<file path="src/rtl/cache_mem_arbiter_if.sv">
// -----------------------------------------------------------------------------
// cache_mem_arbiter_if
//   Bundles the three handshakes around the cache/memory arbiter:
//     I-cache : i_read, i_addr            -> i_rdata, i_resp
//     D-cache : d_read, d_write, d_addr,
//               d_wdata                   -> d_rdata, d_resp
//     pmem    : pmem_read, pmem_write,
//               pmem_addr, pmem_wdata     <- pmem_rdata, pmem_resp
//   modport slave  : the arbiter (answers the caches, drives pmem)
//   modport master : the environment (caches plus physical memory)
// -----------------------------------------------------------------------------
interface cache_mem_arbiter_if #(
    parameter int ADDR_W = 32,
    parameter int LINE_W = 256,
    parameter int BEAT_W = 64
);
    logic              i_read;
    logic [ADDR_W-1:0] i_addr;
    logic [LINE_W-1:0] i_rdata;
    logic              i_resp;

    logic              d_read;
    logic              d_write;
    logic [ADDR_W-1:0] d_addr;
    logic [LINE_W-1:0] d_wdata;
    logic [LINE_W-1:0] d_rdata;
    logic              d_resp;

    logic              pmem_read;
    logic              pmem_write;
    logic [ADDR_W-1:0] pmem_addr;
    logic [BEAT_W-1:0] pmem_wdata;
    logic [BEAT_W-1:0] pmem_rdata;
    logic              pmem_resp;

    modport slave (
        input  i_read, i_addr, d_read, d_write, d_addr, d_wdata,
               pmem_rdata, pmem_resp,
        output i_rdata, i_resp, d_rdata, d_resp,
               pmem_read, pmem_write, pmem_addr, pmem_wdata
    );

    modport master (
        output i_read, i_addr, d_read, d_write, d_addr, d_wdata,
               pmem_rdata, pmem_resp,
        input  i_rdata, i_resp, d_rdata, d_resp,
               pmem_read, pmem_write, pmem_addr, pmem_wdata
    );
endinterface

</file>
<file path="src/rtl/cache_mem_arbiter.sv">
// -----------------------------------------------------------------------------
// cache_mem_arbiter
//   Arbitrates the I-cache line-read port and the D-cache line read/write port
//   onto one burst-based physical memory port. A line of LINE_W bits moves as
//   LINE_W/BEAT_W beats. Each finished transfer is answered with a one-cycle
//   i_resp/d_resp pulse, which the pipeline stall logic consumes.
//
//   Ports
//     clk  : clock
//     rst  : asynchronous, active-high reset
//     bus  : cache_mem_arbiter_if.slave (cache requests in, pmem burst out)
//
//   Arbitration: a lone requester is granted directly; when both caches are
//   waiting the side that was not granted last wins. last_grant resets to I,
//   so the first contention after reset goes to D. A request with both d_read
//   and d_write set is served as a writeback.
// -----------------------------------------------------------------------------
module cache_mem_arbiter #(
    parameter int ADDR_W = 32,
    parameter int LINE_W = 256,
    parameter int BEAT_W = 64
) (
    input logic                 clk,
    input logic                 rst,
    cache_mem_arbiter_if.slave  bus
);
    localparam int BEATS = LINE_W / BEAT_W;
    localparam int CNT_W = (BEATS > 1) ? $clog2(BEATS) : 1;
    localparam logic [CNT_W-1:0]  LAST_BEAT = CNT_W'(BEATS - 1);
    localparam logic [ADDR_W-1:0] LINE_MASK = ~ADDR_W'((LINE_W / 8) - 1);

    localparam logic [2:0] IDLE = 3'd0;
    localparam logic [2:0] I_RD = 3'd1;
    localparam logic [2:0] D_RD = 3'd2;
    localparam logic [2:0] D_WR = 3'd3;
    localparam logic [2:0] DONE = 3'd4;

    logic [2:0]        state;
    logic [CNT_W-1:0]  cnt;
    logic [LINE_W-1:0] line_buf;    // read fill buffer, or latched writeback line
    logic [ADDR_W-1:0] addr_q;      // line-aligned address of the current burst
    logic              grant_d_q;   // current transfer belongs to the D-cache
    logic              wr_q;        // current transfer is a writeback
    logic              last_d_q;    // most recent grant went to the D-cache

    logic              i_req;
    logic              d_req;
    logic              grant_d;
    logic [ADDR_W-1:0] req_addr;

    assign i_req    = bus.i_read;
    assign d_req    = bus.d_read | bus.d_write;
    // D wins when alone, or on contention when I was served last.
    assign grant_d  = d_req & (~i_req | ~last_d_q);
    assign req_addr = grant_d ? bus.d_addr : bus.i_addr;

    // NOTE: state registers use non-blocking assignments so every flop samples
    // the pre-edge values; blocking here would create order-dependent races.
    always_ff @(posedge clk or posedge rst) begin
        if (rst) begin
            state     <= IDLE;
            cnt       <= '0;
            // NOTE: line_buf is a flop bank, not RAM, so it takes the reset
            // like any other register; rdata must read 0 straight after reset.
            line_buf  <= '0;
            addr_q    <= '0;
            grant_d_q <= 1'b0;
            wr_q      <= 1'b0;
            last_d_q  <= 1'b0;
        end else begin
            case (state)
                IDLE: begin
                    if (i_req | d_req) begin
                        addr_q    <= req_addr & LINE_MASK;
                        grant_d_q <= grant_d;
                        wr_q      <= grant_d & bus.d_write;
                        last_d_q  <= grant_d;
                        cnt       <= '0;
                        if (grant_d && bus.d_write) begin
                            line_buf <= bus.d_wdata;
                            state    <= D_WR;
                        end else if (grant_d) begin
                            state    <= D_RD;
                        end else begin
                            state    <= I_RD;
                        end
                    end
                end

                I_RD, D_RD: begin
                    if (bus.pmem_resp) begin
                        line_buf[int'(cnt)*BEAT_W +: BEAT_W] <= bus.pmem_rdata;
                        cnt <= cnt + CNT_W'(1);
                        if (cnt == LAST_BEAT) begin
                            state <= DONE;
                        end
                    end
                end

                D_WR: begin
                    if (bus.pmem_resp) begin
                        cnt <= cnt + CNT_W'(1);
                        if (cnt == LAST_BEAT) begin
                            state <= DONE;
                        end
                    end
                end

                // One-cycle bubble: a request still held high while the
                // response pulses is not re-sampled until the next IDLE.
                DONE:    state <= IDLE;
                default: state <= IDLE;
            endcase
        end
    end

    // Outputs decode from registered state only, so an asynchronous reset
    // silences every output immediately.
    always_comb begin
        // NOTE: every output gets a default before the case so no path
        // leaves one unassigned and infers a latch.
        bus.pmem_read  = 1'b0;
        bus.pmem_write = 1'b0;
        bus.pmem_addr  = '0;
        bus.pmem_wdata = '0;
        bus.i_resp     = 1'b0;
        bus.i_rdata    = '0;
        bus.d_resp     = 1'b0;
        bus.d_rdata    = '0;
        case (state)
            I_RD, D_RD: begin
                bus.pmem_read = 1'b1;
                bus.pmem_addr = addr_q;
            end
            D_WR: begin
                bus.pmem_write = 1'b1;
                bus.pmem_addr  = addr_q;
                bus.pmem_wdata = line_buf[int'(cnt)*BEAT_W +: BEAT_W];
            end
            DONE: begin
                if (grant_d_q) begin
                    bus.d_resp = 1'b1;
                    if (!wr_q) begin
                        bus.d_rdata = line_buf;
                    end
                end else begin
                    bus.i_resp  = 1'b1;
                    bus.i_rdata = line_buf;
                end
            end
            default: ;
        endcase
    end
endmodule
</file>
<file path="src/flat_wrapper.sv">
// flat-port wrapper written by rule: the top's interface ports become plain ports
module cache_mem_arbiter_flat 
#(
    parameter int ADDR_W = 32,
    parameter int LINE_W = 256,
    parameter int BEAT_W = 64
)
  (clk, rst, bus_i_read, bus_i_addr, bus_d_read, bus_d_write, bus_d_addr, bus_d_wdata, bus_pmem_rdata, bus_pmem_resp, bus_i_rdata, bus_i_resp, bus_d_rdata, bus_d_resp, bus_pmem_read, bus_pmem_write, bus_pmem_addr, bus_pmem_wdata);
  cache_mem_arbiter_if #(.ADDR_W(ADDR_W), .LINE_W(LINE_W), .BEAT_W(BEAT_W)) bus_i ();
  input logic clk;
  input logic rst;
  input wire logic [$bits(bus_i.i_read)-1:0] bus_i_read;
  input wire logic [$bits(bus_i.i_addr)-1:0] bus_i_addr;
  input wire logic [$bits(bus_i.d_read)-1:0] bus_d_read;
  input wire logic [$bits(bus_i.d_write)-1:0] bus_d_write;
  input wire logic [$bits(bus_i.d_addr)-1:0] bus_d_addr;
  input wire logic [$bits(bus_i.d_wdata)-1:0] bus_d_wdata;
  input wire logic [$bits(bus_i.pmem_rdata)-1:0] bus_pmem_rdata;
  input wire logic [$bits(bus_i.pmem_resp)-1:0] bus_pmem_resp;
  output wire logic [$bits(bus_i.i_rdata)-1:0] bus_i_rdata;
  output wire logic [$bits(bus_i.i_resp)-1:0] bus_i_resp;
  output wire logic [$bits(bus_i.d_rdata)-1:0] bus_d_rdata;
  output wire logic [$bits(bus_i.d_resp)-1:0] bus_d_resp;
  output wire logic [$bits(bus_i.pmem_read)-1:0] bus_pmem_read;
  output wire logic [$bits(bus_i.pmem_write)-1:0] bus_pmem_write;
  output wire logic [$bits(bus_i.pmem_addr)-1:0] bus_pmem_addr;
  output wire logic [$bits(bus_i.pmem_wdata)-1:0] bus_pmem_wdata;
  assign bus_i.i_read = bus_i_read;
  assign bus_i.i_addr = bus_i_addr;
  assign bus_i.d_read = bus_d_read;
  assign bus_i.d_write = bus_d_write;
  assign bus_i.d_addr = bus_d_addr;
  assign bus_i.d_wdata = bus_d_wdata;
  assign bus_i.pmem_rdata = bus_pmem_rdata;
  assign bus_i.pmem_resp = bus_pmem_resp;
  assign bus_i_rdata = bus_i.i_rdata;
  assign bus_i_resp = bus_i.i_resp;
  assign bus_d_rdata = bus_i.d_rdata;
  assign bus_d_resp = bus_i.d_resp;
  assign bus_pmem_read = bus_i.pmem_read;
  assign bus_pmem_write = bus_i.pmem_write;
  assign bus_pmem_addr = bus_i.pmem_addr;
  assign bus_pmem_wdata = bus_i.pmem_wdata;
  cache_mem_arbiter #(.ADDR_W(ADDR_W), .LINE_W(LINE_W), .BEAT_W(BEAT_W)) u_core (.clk(clk), .rst(rst), .bus(bus_i));
endmodule
</file>
<file path="config.mk">
export PLATFORM = ihp-sg13g2
export DESIGN_NAME = cache_mem_arbiter_flat
export DESIGN_NICKNAME = d
export VERILOG_FILES = /design/src/rtl/cache_mem_arbiter_if.sv /design/src/rtl/cache_mem_arbiter.sv /design/src/flat_wrapper.sv
export SDC_FILE = /design/constraint.sdc
export NUM_CORES = 1
export LEC_CHECK = 0
export BUFFER_PORTS_ARGS = -buffer_cell sg13g2_buf_2
export CAP_MARGIN = 25
export CORE_MARGIN = 24
export CORE_UTILIZATION = 27
export CTS_BUF_LIST = sg13g2_buf_4 sg13g2_buf_8
export CTS_CLUSTER_SIZE = 5
export DETAILED_ROUTE_END_ITERATION = 12
export GPL_TIMING_DRIVEN = 0
export PLACE_DENSITY = 0.48
export SLEW_MARGIN = 20
export SYNTH_ARGS = -nofsm -noshare
export SYNTH_HDL_FRONTEND = slang
export SYNTH_SLANG_ARGS = --single-unit
export TNS_END_PERCENT = 100
</file>
<file path="constraint.sdc">
create_clock -name clk -period 15.75 [get_ports clk]
set_clock_uncertainty 0.15 [all_clocks]
set_input_delay 0 -clock clk [delete_from_list [all_inputs] [get_ports clk]]
set_output_delay 0 -clock clk [all_outputs]
set_load 0.03 [all_outputs]
</file>
==> report_table.html <==
<table>
<tr><th>Metric</th><th>Value</th></tr>
<tr><th colspan="2">GRT</th></tr>
<tr><td>Total routing usage reported by global routing</td><td>13.1%</td></tr>
<tr><td>Antenna violations before repair</td><td>3</td></tr>
<tr><td>Wire length of the first global-routing pass</td><td>~250000 microns</td></tr>
<tr><td>Number of global-route vias before repair</td><td>23700</td></tr>
<tr><td>Largest net degree at the start of global routing</td><td>17</td></tr>
<tr><td>Remaining global-route overflow</td><td>0</td></tr>
<tr><th colspan="2">Floorplan</th></tr>
<tr><td>Die Area</td><td>180000 sq um</td></tr>
<tr><td>Placement Rows</td><td>98</td></tr>
<tr><td>Initial core utilization</td><td>27.5%</td></tr>
<tr><td>Io pins</td><td>1002</td></tr>
<tr><td>Placeable core area</td><td>139000 sq um</td></tr>
<tr><td>Overall die height</td><td>between 400 and 500 microns</td></tr>
<tr><td>Tap cell count</td><td>0</td></tr>
<tr><td>Die X-Extent</td><td>~420 microns</td></tr>
<tr><th colspan="2">Power and ir drop</th></tr>
<tr><td>Leakage power</td><td>roughly 5500 nW</td></tr>
<tr><td>Int Power</td><td>3.87 mW</td></tr>
<tr><td>Power consumption</td><td>5.64 mW</td></tr>
<tr><td>Max VDD drop</td><td>1810 uV</td></tr>
<tr><td>Reported net switching power</td><td>1.76 mW</td></tr>
<tr><td>Combinational group share of total power</td><td>between 50% and 60%</td></tr>
<tr><td>Relative contribution of the clock network to total power</td><td>11.1%</td></tr>
<tr><td>Power density over cell area</td><td>93.8 nW/um^2</td></tr>
<tr><td>Power share of the sequential group</td><td>31.5%</td></tr>
<tr><td>Switching power share of the total</td><td>31.3%</td></tr>
<tr><th colspan="2">Final layout</th></tr>
<tr><td>Footprint of the flip-flops and latches</td><td>14200 sq um</td></tr>
<tr><td>Final net count</td><td>4280</td></tr>
<tr><td>Synth-to-layout area growth</td><td>57.0%</td></tr>
<tr><td>Ratio of cells with drive above 1 in the final layout</td><td>31.1%</td></tr>
<tr><td>Filler cell count</td><td>8566</td></tr>
<tr><td>Multi-input logic area</td><td>between 20000 and 25000 sq um</td></tr>
<tr><th colspan="2">Critical path</th></tr>
<tr><td>Sequence of cells on the critical path</td><td>buf_8 -&gt; buf_1 -&gt; nor2_1 -&gt; and3_2 -&gt; and2_1 -&gt; buf_4 -&gt; buf_8 -&gt; buf_1 -&gt; buf_4 -&gt; buf_1 -&gt; and2_1 -&gt; buf_2</td></tr>
<tr><td>CP top delay family</td><td>buffers and inverters</td></tr>
<tr><td>Critical Path Sink Type</td><td>primary output</td></tr>
<tr><td>Worst-path maximum fanout</td><td>8</td></tr>
<tr><td>Cell with the most instances on the worst path</td><td>sg13g2_buf_1</td></tr>
<tr><td>Arrival time of data at the critical path endpoint</td><td>2850 ps</td></tr>
<tr><td>Element type at the critical path start</td><td>flip-flop</td></tr>
<tr><td>Cell with the largest stage delay on the worst path</td><td>sg13g2_buf_1</td></tr>
<tr><td>Sum of buffers and inverters on the critical path</td><td>8</td></tr>
<tr><td>Data required time of the critical path</td><td>15600 ps</td></tr>
<tr><td>CP Class</td><td>flip-flop to primary output</td></tr>
<tr><td>Largest stage delay on the critical path</td><td>490 ps</td></tr>
<tr><th colspan="2">STA</th></tr>
<tr><td>Post-route worst hold slack</td><td>122 ps</td></tr>
<tr><td>Number of max-fanout violations in the final report</td><td>1</td></tr>
<tr><td>Max Clock Freq</td><td>roughly 330 MHz</td></tr>
<tr><td>Fraction of the cycle the final worst path needs</td><td>19.1%</td></tr>
<tr><td>Relative slew slack</td><td>66.0%</td></tr>
<tr><td>Number of max-slew violations in the final report</td><td>0</td></tr>
<tr><td>Accumulated negative setup slack</td><td>0 ps</td></tr>
<tr><td>Setup violators final</td><td>0</td></tr>
<tr><td>Crit path time final</td><td>3000 ps</td></tr>
<tr><td>Post-route worst setup slack</td><td>between 10000 and 15000 ps</td></tr>
<tr><td>Hold Fails Final Rpt</td><td>0</td></tr>
<tr><td>Measured slew at the worst slew-check pin</td><td>853 ps</td></tr>
<tr><td>Setup repair after global routing missed its margin</td><td>false</td></tr>
<tr><th colspan="2">Flow run</th></tr>
<tr><td>Max_cap viols</td><td>0</td></tr>
<tr><th colspan="2">Detailed routing</th></tr>
<tr><td>Count of antenna-violating nets left after detailed routing</td><td>0</td></tr>
<tr><td>Via density</td><td>~6</td></tr>
<tr><td>Total number of vias</td><td>22800</td></tr>
<tr><td>Total wirelength of the detailed-routed design</td><td>189000 microns</td></tr>
<tr><td>Starting DRC count in detailed routing</td><td>1266</td></tr>
<tr><td>Post-route DRC</td><td>0</td></tr>
<tr><td>Count of TritonRoute iterations in the first routing pass</td><td>4</td></tr>
<tr><td>Routed length per placed instance</td><td>48.6 microns</td></tr>
<tr><th colspan="2">Logic synthesis</th></tr>
<tr><td>Synthesized instance count</td><td>between 2000 and 2500</td></tr>
<tr><td>Synth Cell Area</td><td>38300 sq um</td></tr>
<tr><td>Dominant cells by area after synthesis</td><td>sg13g2_dfrbpq_1, sg13g2_mux2_1, sg13g2_and2_1</td></tr>
<tr><td>Count of synthesis-stage warnings from yosys</td><td>1</td></tr>
<tr><td>Area share of the largest cell type after synthesis</td><td>37.1%</td></tr>
<tr><td>Synthesis-stage register bit count</td><td>between 200 and 300</td></tr>
<tr><td>Cell variety after synth</td><td>28</td></tr>
<tr><td>Cell type with the highest aggregate area in the netlist</td><td>sg13g2_dfrbpq_1</td></tr>
<tr><td>Part of the Yosys area used for sequential elements</td><td>37.1%</td></tr>
<tr><td>Most common cell in the netlist</td><td>sg13g2_and2_1</td></tr>
<tr><td>Top flip-flop cell by instance count after synthesis</td><td>sg13g2_dfrbpq_1</td></tr>
<tr><td>Most used standard cells in the synthesized netlist</td><td>sg13g2_and2_1, sg13g2_mux2_1, sg13g2_dfrbpq_1</td></tr>
<tr><td>Post-Synthesis Mean Instance Area</td><td>18.8 sq um</td></tr>
<tr><th colspan="2">Placed design</th></tr>
<tr><td>Number of port buffers</td><td>~1000</td></tr>
<tr><td>Placed wire-length estimate after detailed placement</td><td>157000 microns</td></tr>
<tr><td>Gp weighted congestion</td><td>0.635</td></tr>
<tr><td>Pre-CTS worst setup slack</td><td>13020 ps</td></tr>
<tr><th colspan="2">CTS</th></tr>
<tr><td>Number of levels the H-tree was split into</td><td>4</td></tr>
<tr><td>Clock tree from TritonCTS</td><td>done</td></tr>
<tr><td>Clock buffer count from CTS</td><td>75</td></tr>
<tr><td>Clock Latency Late Sink</td><td>370 ps</td></tr>
<tr><td>Number of gates resized after cts</td><td>0</td></tr>
<tr><td>Clock transition at the register clock pins on the worst setup and hold paths after CTS</td><td>roughly 30 ps</td></tr>
<tr><td>Sink Count</td><td>290</td></tr>
<tr><td>Buffer cell driving the clock tree root</td><td>sg13g2_buf_8</td></tr>
<tr><td>Number of buffers between clock root and the deepest sink</td><td>3</td></tr>
<tr><th colspan="2">Outcome</th></tr>
<tr><td>Violated checks</td><td>max-fanout violations</td></tr>
<tr><td>Run status</td><td>complete, but fails checks</td></tr>
<tr><th colspan="2">Min path</th></tr>
<tr><td>Class of the tightest hold or removal check</td><td>primary input to flip-flop</td></tr>
</table>
==> per-layer routing <==
layer,routed length [microns],part of all wire [%],up-vias,global-route usage (%)
Metal1,-,-,10900,-
Metal2,97400,51,11200,31.7
Metal3,84500,45,713,21.2
Metal4,7290,3.8,19,0.718
Metal5,131,0.069,-,0
==> per-stage QoR <==
stage / cells / util (%) / cell area [sq um]
after detailed placement: 3237 / 35.0 / 48800
final: 3896 / 43.1 / 60100
after global placement: 3020 / 33.9 / 47300
after floorplan: 2036 / - / 38300
after global routing: 3894 / 43.1 / 60100
after CTS: 3891 / 43.1 / 60100
==> registers in the layout, summed over array words and instances, names as in the netlist <==
register	cells
u_core.addr_q	27
u_core.cnt	2
u_core.grant_d_q	1
u_core.line_buf	256
u_core.state	3
u_core.wr_q	1
==> what timing repair did <==
item | CTS | global route
setup endpoints to repair | 0 | 0
setup buffers | 0 | 0
hold buffers | 573 | 0
endpoints found under the hold margin | 289 | 0
==> power groups by stage <==
stage | Combinational (mW) | Sequential [mW] | Clock, mW
2_1_floorplan | 1.91 | 1.64 | 0
3_3_place_gp | 2.50 | 1.80 | 0
3_5_place_dp | 2.69 | 1.77 | 0
4_1_cts | 3.24 | 1.77 | 0.623
5_1_grt | 3.43 | 1.81 | 0.657
6_report | 3.24 | 1.77 | 0.627
==> placed cells by master, fill, tap and decap left out, types with 19 or more instances in the layout <==
master	n
sg13g2_buf_16	19
sg13g2_and2_1	798
sg13g2_buf_2	1022
sg13g2_mux2_1	567
sg13g2_nor2b_1	69
sg13g2_buf_8	106
sg13g2_mux4_1	64
sg13g2_dlygate4sd3_1	573
sg13g2_dfrbpq_1	290
sg13g2_buf_4	58
sg13g2_buf_1	273
==> worst min-delay path: cells and delay by family <==
family / cells / cell delay (ps)
buffers and inverters: 2 / 410
muxes: 2 / 170
==> final timing paths <==
kind	startpoint	endpoint	slack [ps]	cells past startpoint
setup / recovery	u_core.state[0]	bus_d_rdata[193]	12750	12
hold / removal	bus_i_addr[7]	u_core.addr_q[7]	120	4
setup reg to reg	u_core.state[0]	u_core.line_buf[136]	13040	10
hold reg to reg	u_core.addr_q[23]	u_core.addr_q[23]	170	1
max in group asynchronous	rst	u_core.line_buf[189]	14310	7
min in group asynchronous	rst	u_core.line_buf[61]	270	4
==> area by class of cell <==
class	count	share of cell area, %
Inverter	6	0.0543
Antenna cell	2	0.0181
Clock buffer	81	3.18
Tie cell	5	0.0603
Buffer	193	5.03
Multi-Input combinational cell	1542	35.0
Sequential cell	290	23.6
Timing Repair Buffer	1777	33.1
==> logic make-up after synthesis <==
family | synth area share [%]
simple gates | 21.3
mux | 33.2
flops | 37.1
buf+inv | 7.98
compound gates | 0.393
xor+xnor | 0.0379
other cells | 0.0189
Power figures use the tool's default switching activity.
